--- src/rtl/cond_exec_stage.sv ---
// Conditional-execution stage: registers decoder controls for one cycle, evaluates the
// condition field against the NZCV register and gates the side-effect controls and flag writes.
module cond_exec_stage (
   input  logic       clk,
   input  logic       reset,
   input  logic       stall,
   input  logic       flush,
   input  logic       valid_in,
   input  logic [3:0] Cond,
   input  logic       PCS,
   input  logic       RegWrite,
   input  logic       MemWrite,
   input  logic [1:0] FlagW,
   input  logic [3:0] ALUFlags,
   output logic       PCSrc,
   output logic       RegWriteEx,
   output logic       MemWriteEx,
   output logic       CondEx,
   output logic [3:0] Flags
);

   logic       valid_reg;
   logic [3:0] cond_reg;
   logic       pcs_reg;
   logic       regw_reg;
   logic       memw_reg;
   logic [1:0] flagw_reg;
   logic [1:0] nz_reg;
   logic [1:0] cv_reg;
   logic       cond_pass;
   logic       flag_n, flag_z, flag_c, flag_v;

   assign Flags = {nz_reg, cv_reg};
   assign flag_n = nz_reg[1];
   assign flag_z = nz_reg[0];
   assign flag_c = cv_reg[1];
   assign flag_v = cv_reg[0];

   always_comb begin
      cond_pass = 1'b0;
      case (cond_reg)
         4'b0000: cond_pass = flag_z;
         4'b0001: cond_pass = !flag_z;
         4'b0010: cond_pass = flag_c;
         4'b0011: cond_pass = !flag_c;
         4'b0100: cond_pass = flag_n;
         4'b0101: cond_pass = !flag_n;
         4'b0110: cond_pass = flag_v;
         4'b0111: cond_pass = !flag_v;
         4'b1000: cond_pass = flag_c & !flag_z;
         4'b1001: cond_pass = !flag_c | flag_z;
         4'b1010: cond_pass = (flag_n == flag_v);
         4'b1011: cond_pass = (flag_n != flag_v);
         4'b1100: cond_pass = !flag_z & (flag_n == flag_v);
         4'b1101: cond_pass = flag_z | (flag_n != flag_v);
         4'b1110: cond_pass = 1'b1;
         default: cond_pass = 1'b0;
      endcase
   end

   assign CondEx     = valid_reg & cond_pass;
   assign PCSrc      = pcs_reg  & CondEx & !stall;
   assign RegWriteEx = regw_reg & CondEx & !stall;
   assign MemWriteEx = memw_reg & CondEx & !stall;

   // A taken branch squashes the instruction being captured on the same edge.
   always_ff @(posedge clk or negedge reset) begin
      if (!reset) begin
         valid_reg <= 1'b0;
         cond_reg  <= 4'b0000;
         pcs_reg   <= 1'b0;
         regw_reg  <= 1'b0;
         memw_reg  <= 1'b0;
         flagw_reg <= 2'b00;
      end else if (!stall) begin
         if (flush || PCSrc) begin
            valid_reg <= 1'b0;
            cond_reg  <= 4'b0000;
            pcs_reg   <= 1'b0;
            regw_reg  <= 1'b0;
            memw_reg  <= 1'b0;
            flagw_reg <= 2'b00;
         end else begin
            valid_reg <= valid_in;
            cond_reg  <= Cond;
            pcs_reg   <= PCS;
            regw_reg  <= RegWrite;
            memw_reg  <= MemWrite;
            flagw_reg <= FlagW;
         end
      end
   end

   always_ff @(posedge clk or negedge reset) begin
      if (!reset) begin
         nz_reg <= 2'b00;
         cv_reg <= 2'b00;
      end else if (!stall && CondEx) begin
         if (flagw_reg[1]) nz_reg <= ALUFlags[3:2];
         if (flagw_reg[0]) cv_reg <= ALUFlags[1:0];
      end
   end

endmodule

--- config.mk ---
export PLATFORM = asap7
export DESIGN_NAME = cond_exec_stage
export DESIGN_NICKNAME = d
export VERILOG_FILES = /design/src/rtl/cond_exec_stage.sv
export SDC_FILE = /design/constraint.sdc
export NUM_CORES = 1
export LEC_CHECK = 0
export ABC_CLOCK_PERIOD_IN_PS = 366
export BUFFER_PORTS_ARGS = -buffer_cell BUFx4_ASAP7_75t_R
export CORE_MARGIN = 1
export CORE_UTILIZATION = 35
export CORNER = TC
export CTS_BUF_LIST = BUFx2_ASAP7_75t_R BUFx4_ASAP7_75t_R BUFx8_ASAP7_75t_R
export DETAILED_ROUTE_END_ITERATION = 12
export SLEW_MARGIN = 20
export SYNTH_ARGS = -nofsm -noshare
export SYNTH_HDL_FRONTEND = slang
export SYNTH_SLANG_ARGS = --single-unit
--- constraint.sdc ---
# times in ps, capacitances in fF
create_clock -name clk -period 366 [get_ports clk]
set_input_delay 91.5 -clock clk [delete_from_list [all_inputs] [get_ports clk]]
set_output_delay 91.5 -clock clk [all_outputs]
set_load 3 [all_outputs]
# ---- After elaboration in Yosys (flattened, before gate mapping)
# Cells that the tools add are included.
dict set report classes {
  add_sub_neg 0
  multipliers 0
  div_mod_pow 0
  n_lt_le_gt_ge 0
  n_eq_ne 16
  n_shift 0
  muxes 7
  bitwise 11
  reduce_logical 10
}
# cell n
set op_table {}
lappend op_table {{$eq 4x4->1 const B} 7}
lappend op_table {{$eq 4x3->1 const B} 4}
lappend op_table {{$pmux 1 s15} 1}
lappend op_table {{$and 1x1->1} 9}
lappend op_table {{$eq 4x2->1 const B} 2}
lappend op_table {{$logic_not 1->1} 5}
lappend op_table {{$eq 4x1->1 const B} 1}
lappend op_table {{$logic_not 4->1} 1}
lappend op_table {{$mux 1} 4}
lappend op_table {{$mux 4} 1}
lappend op_table {{$reduce_and 2->1} 2}
lappend op_table {{$mux 2} 1}
lappend op_table {{$or 1x1->1} 2}
lappend op_table {{$eq 1x1->1} 1}
lappend op_table {{$logic_and 1x1->1} 1}
lappend op_table {{$logic_or 1x1->1} 1}
lappend op_table {{$ne 1x1->1} 1}
dict set report totals {
  register_bits 14
  latch_bits 0
  ramBits 0
  romBits 0
  output_inout_bits 8
  mem_count 0
}

# ---- Longest topological paths before layout
# Gate-level depths: netlist of run 1.
dict set report depth {
  ltp_word 8
  ltp_mapped 7
  mapped_depth_nobuf 6
}

# ---- Least setup slack after synthesis of run 1
# OpenSTA, ideal clock, no wires.
dict set report synth_path {
  kind {register to output}
  from {register cv_reg[0]}
  to {output port MemWriteEx}
  t_arrival_ps 242.0
  required_time_ps 274.5
  path_slack_ps 32.5
  stages_incl_launch_ff 7
  n_path_buf 0
  path_cell_list {DFFASRHQNx1 > INVx1 > OA211x2 > NOR3x1 > OR5x1 > AND2x4 > NOR2x1}
}
dict set report synth_between {
  elab_chain_cells 6
}
# item line_no
set synth_rtl {}
lappend synth_rtl {{from (decl)} 29} ;# logic [1:0] cv_reg;
lappend synth_rtl {{from (signal assigned)} 100} ;# if (flagw_reg[0]) cv_reg <= ALUFlags[1:0];
lappend synth_rtl {{$ne 1x1->1 or $eq 1x1->1 (tied branches)} n/a}
lappend synth_rtl {{$or 1x1->1 or $and 1x1->1 (tied branches)} {55, 54}}
lappend synth_rtl {{$pmux 1 s15 (*)} 41} ;# case (cond_reg)
lappend synth_rtl {{$and 1x1->1 (*)} 61} ;# assign CondEx = valid_reg & cond_pass;
lappend synth_rtl {{$and 1x1->1 (*) (2 in series)} 64} ;# assign MemWriteEx = memw_reg & CondEx & !stall;
lappend synth_rtl {{to (decl)} 17} ;# output logic MemWriteEx,
# Mark *: on every way between the ends. The rest lies on a longest branch, timed or not.

# ---- Worst setup path after layout of run 1
dict set report layout_path {
  from {register cond_reg[2]}
  to {output port PCSrc}
}
dict set report layout_between {
  elab_chain_cells 5
}
# item line_no
set layout_rtl {}
lappend layout_rtl {{from (decl)} 23} ;# logic [3:0] cond_reg;
lappend layout_rtl {{from (signal assigned)} 85} ;# cond_reg <= Cond;
lappend layout_rtl {{$eq 4x4->1 (tied with other cells)} 41}
lappend layout_rtl {{$pmux 1 s15 (*)} 41}
lappend layout_rtl {{$and 1x1->1 (*)} 61}
lappend layout_rtl {{$and 1x1->1 (*) (2 in series)} 62} ;# assign PCSrc = pcs_reg & CondEx & !stall;
lappend layout_rtl {{to (decl)} 15} ;# output logic PCSrc,
# Marks and branches as above.

==> run metrics, run 1 <==
final worst slack -47.2 ps; share of the synthesized area in the top cell type 41.1%; Max Slew Vio Count 0; slew margin rel. 71.8%; worst slack at placement -2.78 ps; vias in the first global route 1061; Detail Placement HPWL 210 um; synth top area cells DFFASRHQNx1 41%, AO32x1 8.1%, AO21x2 7.1%; Setup crit start kind flop; failing checks setup timing; Worst EP arrival 322 ps; final setup fails 4; fin crit share 113%; Die X 8.07 um; Max-Cap Viols 0; IO buf count 25; Non-Filler Instances 185; Post-DP Area 17.2 um^2; Critical Path Sink Type output pin; Pint 0.127 mW; max reg flops 4; Cells after Synth 97; final net count 160; sw frac 36.2%; Req. time, crit path 275 ps; clk sink count 14; cts hold-fix bufs 0; drt total wl 272 um; Core ar. 35.6 um^2; status complete, but fails checks; post-synthesis cell type count 22; final global-route overflow total 0; global placement routability congestion 0.471; CTS root buf BUFx2; Mapped Area 12.9 um^2; Pleak 13.2 nW; Critical Path Fanout Max 7; VDD IR max 2420 uV; Reg clk slew, reported paths 27 ps; Clock Power Share 16.3%; Wirelength per Cell 1.47 um; Syn Area/Cell 0.133 um^2; Vias 1077; measured slew at the worst slew-check pin 90.2 ps; Min Clock Period, post-route 413 ps; final hold violation count 0; logic gate share of total power 51.4%; RSZ-0062 raised after global routing true; DP Cell Count 177; Skew-Pair Late Insertion Delay 43 ps; first-pass GRT wire length 456 um; DRT Pass-1 Iters 2; std cell rows 22; I/O pin count 26; largest net degree at the start of global routing 19; DR iter-0 viols 8; Net Switching 0.0720 mW; DRT antenna net count 0; number of CTS-inserted buffers 3; HP Class input port to async pin; sequential power share 32.4%; all-layer global routing usage 5.47%; via/cell ratio 5.82; max frequency 2420 MHz; Synth area leader DFFASRHQNx1; Die Footprint 65.1 um^2; CTS tree done; H-Tree Depth 1; synth warn 1; P per Cell Area 11000 nW/um^2; WS Path Type flop to output pin; Yosys reg bits 14; proportion of layout cells with a drive suffix above 1 36.9%; CTS max path bufs 2; Chip Height 8.07 um; WL M3 133 um; starting density of the core 36.2%; DRC viols 0; Syn-to-layout area delta 40.2%; Design Area, Final 18.1 um^2; M4 wire len 23 um; Final Skew 3.74 ps; Antenna diodes 0; Seq/Total Area, Yosys 41.1%; M2 wire length 102 um
[what timing repair did]
action	in CTS	in global routing
setup buffers	3	1
resized for setup	8	0
endpoints found under the setup margin	4	4
pin swaps	10	6
gates cloned	0	0
[critical path, cell delays in order, from the launching register on]
cell	delay (ps)
DFFASRHQNx1	87
INVx1	23
AND3x1	34
NOR3x1	19
OR5x1	54
AND2x4	26
NOR2x1	13
BUFx6f	21
[per-layer routing]
layer  GRT usage [%]  share of wire, %
M2              10.8                38
M3              10.8                49
M4              3.08               8.5
M5              2.12               4.8
M6                 0                 0
M7                 0                 0
[cells by family (layout without fill, tap and decap cells)]
family | Yosys count | in the layout | share of synthesized area [%]
simple gates | 32 | 32 | 24.2
compound gates | 31 | 31 | 25.9
buf+inv | 18 | 49 | 7.23
flops | 14 | 14 | 41.1
other cells | 1 | 14 | 0.339
xor+xnor | 1 | 1 | 1.24
[layout make-up]
cell class / instances / area, um^2
clock buffer: 4 / 0.394
fill: 195 / 17.5
inverter: 14 / 0.627
multi-input combinational: 64 / 6.62
sequential: 14 / 5.31
tap: 44 / 1.28
tie: 14 / 0.612
timing repair buffer: 31 / 3.25
[layout by cell type (no fill, tap or decap), drive strengths merged]
| master | instances |
|---|---|
| TIEHI | 14 |
| OR4 | 4 |
| AND2 | 1 |
| NOR3 | 2 |
| NOR2 | 5 |
| AND4 | 1 |
| BUF | 35 |
| OR5 | 1 |
| NAND2 | 5 |
| OA211 | 3 |
| XNOR2 | 1 |
| DFFASRHQN | 14 |
| AO211 | 1 |
| AO21 | 18 |
| AO32 | 9 |
| OR3 | 6 |
| AND3 | 7 |
| INV | 14 |
[stage by stage]
| step | util (%) | hold slack, ps | setup TNS [ps] | power [mW] |
|---|---|---|---|---|
| 6_report | 50.8 | 45.3 | -163 | 0.199 |
| 5_1_grt | 50.8 | 43.8 | -194 | 0.206 |
| 4_1_cts | 50.6 | 46.0 | -162 | 0.199 |
| 3_5_place_dp | 48.2 | 90.8 | -5.48 | 0.160 |
| 3_3_place_gp | 48.2 | 92.1 | -0.337 | 0.160 |
| 2_1_floorplan | - | 70.3 | 0 | 0.131 |
[synth_stat cells, drive strengths merged]
master	number
AO21	18
DFFASRHQN	14
INV	14
AO32	9
AND3	7
OR3	6
NAND2	5
NOR2	5
BUF	4
OR4	4
OA211	3
NOR3	2
AND2	1
AND4	1
AO211	1
OR5	1
TIEHI	1
XNOR2	1
[power by group through the flow]
stage               Clock, mW  Sequential [mW]  Combinational (mW)
detailed placement          0           0.0658              0.0942
floorplan                   0           0.0624              0.0685
global placement            0           0.0658              0.0941
finish                 0.0323           0.0643               0.102
global route           0.0342           0.0654               0.107
CTS                    0.0327           0.0647               0.102
[final timing paths]
kind	from	end	slack, ps	cells past startpoint
max in group asynchronous	reset	cond_reg[0]$_DFFE_PN0N_	303	1
worst max-delay path	cond_reg[2]$_DFFE_PN0N_	PCSrc	-47	7
worst min register to register	memw_reg$_DFFE_PN0N_	memw_reg$_DFFE_PN0N_	91	3
min in group clk	ALUFlags[3]	nz_reg[1]$_DFFE_PN0P_	72	2
worst max register to register	cond_reg[2]$_DFFE_PN0N_	nz_reg[0]$_DFFE_PN0P_	71	8
worst min-delay path	reset	cond_reg[3]$_DFFE_PN0N_	45	1
Note: power is estimated with default switching activity, not from simulation.
==> run 2: changes to the inputs <==
--- a/config.mk
+++ b/config.mk
@@ -5,7 +5,7 @@
 export SDC_FILE = /design/constraint.sdc
 export NUM_CORES = 1
 export LEC_CHECK = 0
-export ABC_CLOCK_PERIOD_IN_PS = 366
+export ABC_CLOCK_PERIOD_IN_PS = 400
 export BUFFER_PORTS_ARGS = -buffer_cell BUFx4_ASAP7_75t_R
 export CORE_MARGIN = 1
 export CORE_UTILIZATION = 35
==> constraint.sdc (replaced) <==
# times in ps, capacitances in fF
create_clock -name clk -period 400 [get_ports clk]
set_input_delay 100 -clock clk [delete_from_list [all_inputs] [get_ports clk]]
set_output_delay 100 -clock clk [all_outputs]
set_load 3 [all_outputs]
==> run metrics, run 2 (synthesis gave the netlist of run 1 again) <==
DRT antenna net count 0 (unchanged); Core ar. 35.6 um^2 (unchanged); Max-Cap Viols 0 (unchanged); Req. time, crit path 300 ps (was 275 ps); final net count 160 (unchanged); Min Clock Period, post-route 419 ps; starting density of the core 36.2% (unchanged); Detail Placement HPWL 214 um (was 210 um); Critical Path Most Common Cell NOR2x1; final global-route overflow total 0 (unchanged); IO buf count 25 (unchanged); I/O pin count 26 (unchanged); final worst slack -18.5 ps (was -47.2 ps); vias in the first global route 1027 (was 1061); DRT Pass-1 Iters 3 (was 2); Die Footprint 65.1 um^2 (unchanged); Non-Filler Instances 185 (unchanged); Reg clk slew, reported paths 27 ps (about the same); DRC viols 0 (unchanged); CTS root buf BUFx2 (unchanged); max reg flops 4 (unchanged); Setup crit start kind flop (unchanged); proportion of layout cells with a drive suffix above 1 36.9% (unchanged); RSZ-0062 raised after global routing true (unchanged); crit path cell chain BUFx3, NOR2x1, AO211x2, NOR3x1, OR5x1, AND2x4, NOR2x1, BUFx6f (was INVx1, AND3x1, NOR3x1, OR5x1, AND2x4, NOR2x1, BUFx6f); H-Tree Depth 1 (unchanged); CTS tree done (unchanged); CTS max path bufs 2 (unchanged); Worst EP arrival 319 ps (was 322 ps); Antenna diodes 0 (unchanged); Skew-Pair Late Insertion Delay 43 ps (about the same); slew margin rel. 72.3% (was 71.8%); DP Cell Count 175 (was 177); measured slew at the worst slew-check pin 88.5 ps (was 90.2 ps); Critical Path Fanout Max 4 (was 7); status complete, but fails checks (unchanged); Chip Height 8.07 um (unchanged); Final Skew 2.93 ps (was 3.74 ps); global placement routability congestion 0.472 (was 0.471); drt total wl 286 um (was 272 um); most frequent cells in the layout 21 x BUFx4, 14 x DFFASRHQNx1, 14 x TIEHIx1, 13 x INVx1 (unchanged); fin util 50.8% (unchanged); DR iter-0 viols 9 (was 8); via/cell ratio 5.98 (was 5.82); largest net degree at the start of global routing 19 (unchanged); Critical Path Sink Type output pin (unchanged); P per Cell Area 10000 nW/um^2 (was 11000 nW/um^2); Max Slew Vio Count 0 (unchanged); commonest non-fill, non-tap cell in the layout BUFx4 (unchanged); final hold violation count 0 (unchanged); Tot Pwr 0.181 mW (was 0.199 mW); Vias 1106 (was 1077); WS Path Type flop to output pin (unchanged); Wirelength per Cell 1.55 um (was 1.47 um); Fin Setup TNS -63.0 ps (was -163 ps); Die X 8.07 um (unchanged); Syn-to-layout area delta 40.2% (unchanged); Crit-path slowest cell DFFASRHQNx1 (unchanged); all-layer global routing usage 5.51% (was 5.47%); Pleak 13.2 nW (about the same); HP Class input port to async pin (unchanged); std cell rows 22 (unchanged); CP peak stage delay 73 ps (was 87 ps); clk sink count 14 (unchanged); number of CTS-inserted buffers 3 (unchanged); final setup fails 4 (unchanged); VDD IR max 1880 uV (was 2420 uV); failing checks setup timing (unchanged); fin crit share 105%; first-pass GRT wire length 460 um (was 456 um); max frequency 2390 MHz
run 2: metrics by stage:
stage,worst slack [ps],hold WS (ps),area (um^2)
6_report,-18.5,54.0,18.1
5_1_grt,-24.1,53.4,18.1
4_1_cts,-17.0,54.2,17.8
3_5_place_dp,23.0,91.8,17.0
3_3_place_gp,25.0,91.7,17.0
2_1_floorplan,58.0,78.8,13.5
run 2: per-layer routing:
metal | routed length (um) | vias to the layer above | share of wire, % | global-route usage, %
M7 | 0 | - | 0 | 0
M6 | 0 | 0 | 0 | 0
M5 | 15 | 0 | 5.2 | 2.51
M4 | 21 | 22 | 7.3 | 2.14
M3 | 140 | 59 | 49 | 10.5
M2 | 109 | 599 | 38 | 12.0
M1 | - | 426 | - | -
run 2: worst max-delay path: cells and delay by family (launching register included):
kind            cells  cell delay, ps
compound gates      1              27
buf+inv             2              50
flops               1              73
simple gates        5             123
run 2: path summary, 6_finish.rpt:
| kind | start | endpoint | slack [ps] | depth (start not counted) |
|---|---|---|---|---|
| max | cond_reg[2]$_DFFE_PN0N_ | PCSrc | -19 | 8 |
| min | reset | cond_reg[3]$_DFFE_PN0N_ | 54 | 1 |
| max reg2reg | cond_reg[2]$_DFFE_PN0N_ | flagw_reg[1]$_DFFE_PN0N_ | 112 | 7 |
| min reg2reg | memw_reg$_DFFE_PN0N_ | memw_reg$_DFFE_PN0N_ | 91 | 3 |
| max in group asynchronous | reset | flagw_reg[1]$_DFFE_PN0N_ | 330 | 1 |
| min in group clk | ALUFlags[0] | cv_reg[0]$_DFFE_PN0P_ | 81 | 2 |
run 2: final cells by class:
type                    instances  area (um^2)
multi-input cells              64         6.62
fillers                       220         17.5
flip-flops and latches         14         5.31
repair buffers                 31         3.25
well taps                      44         1.28
tie cells                      14        0.612
inverters                      14        0.627
clock buffers                   4        0.394
run 2: power by group:
group	leakage (nW)	switching (mW)	total [mW]	internal, mW
Clock	0.443	0.0143	0.0304	0.0161
Sequential	2.35	0.0105	0.0584	0.0479
Combinational	10.4	0.0418	0.0923	0.0504
run 2: timing repair:
action                                  in CTS  in global routing
pin swaps                                    8                  5
resized for setup                            7                  1
setup buffers                                3                  3
endpoints found under the setup margin       3                  4
hold buffers                                 0                  0
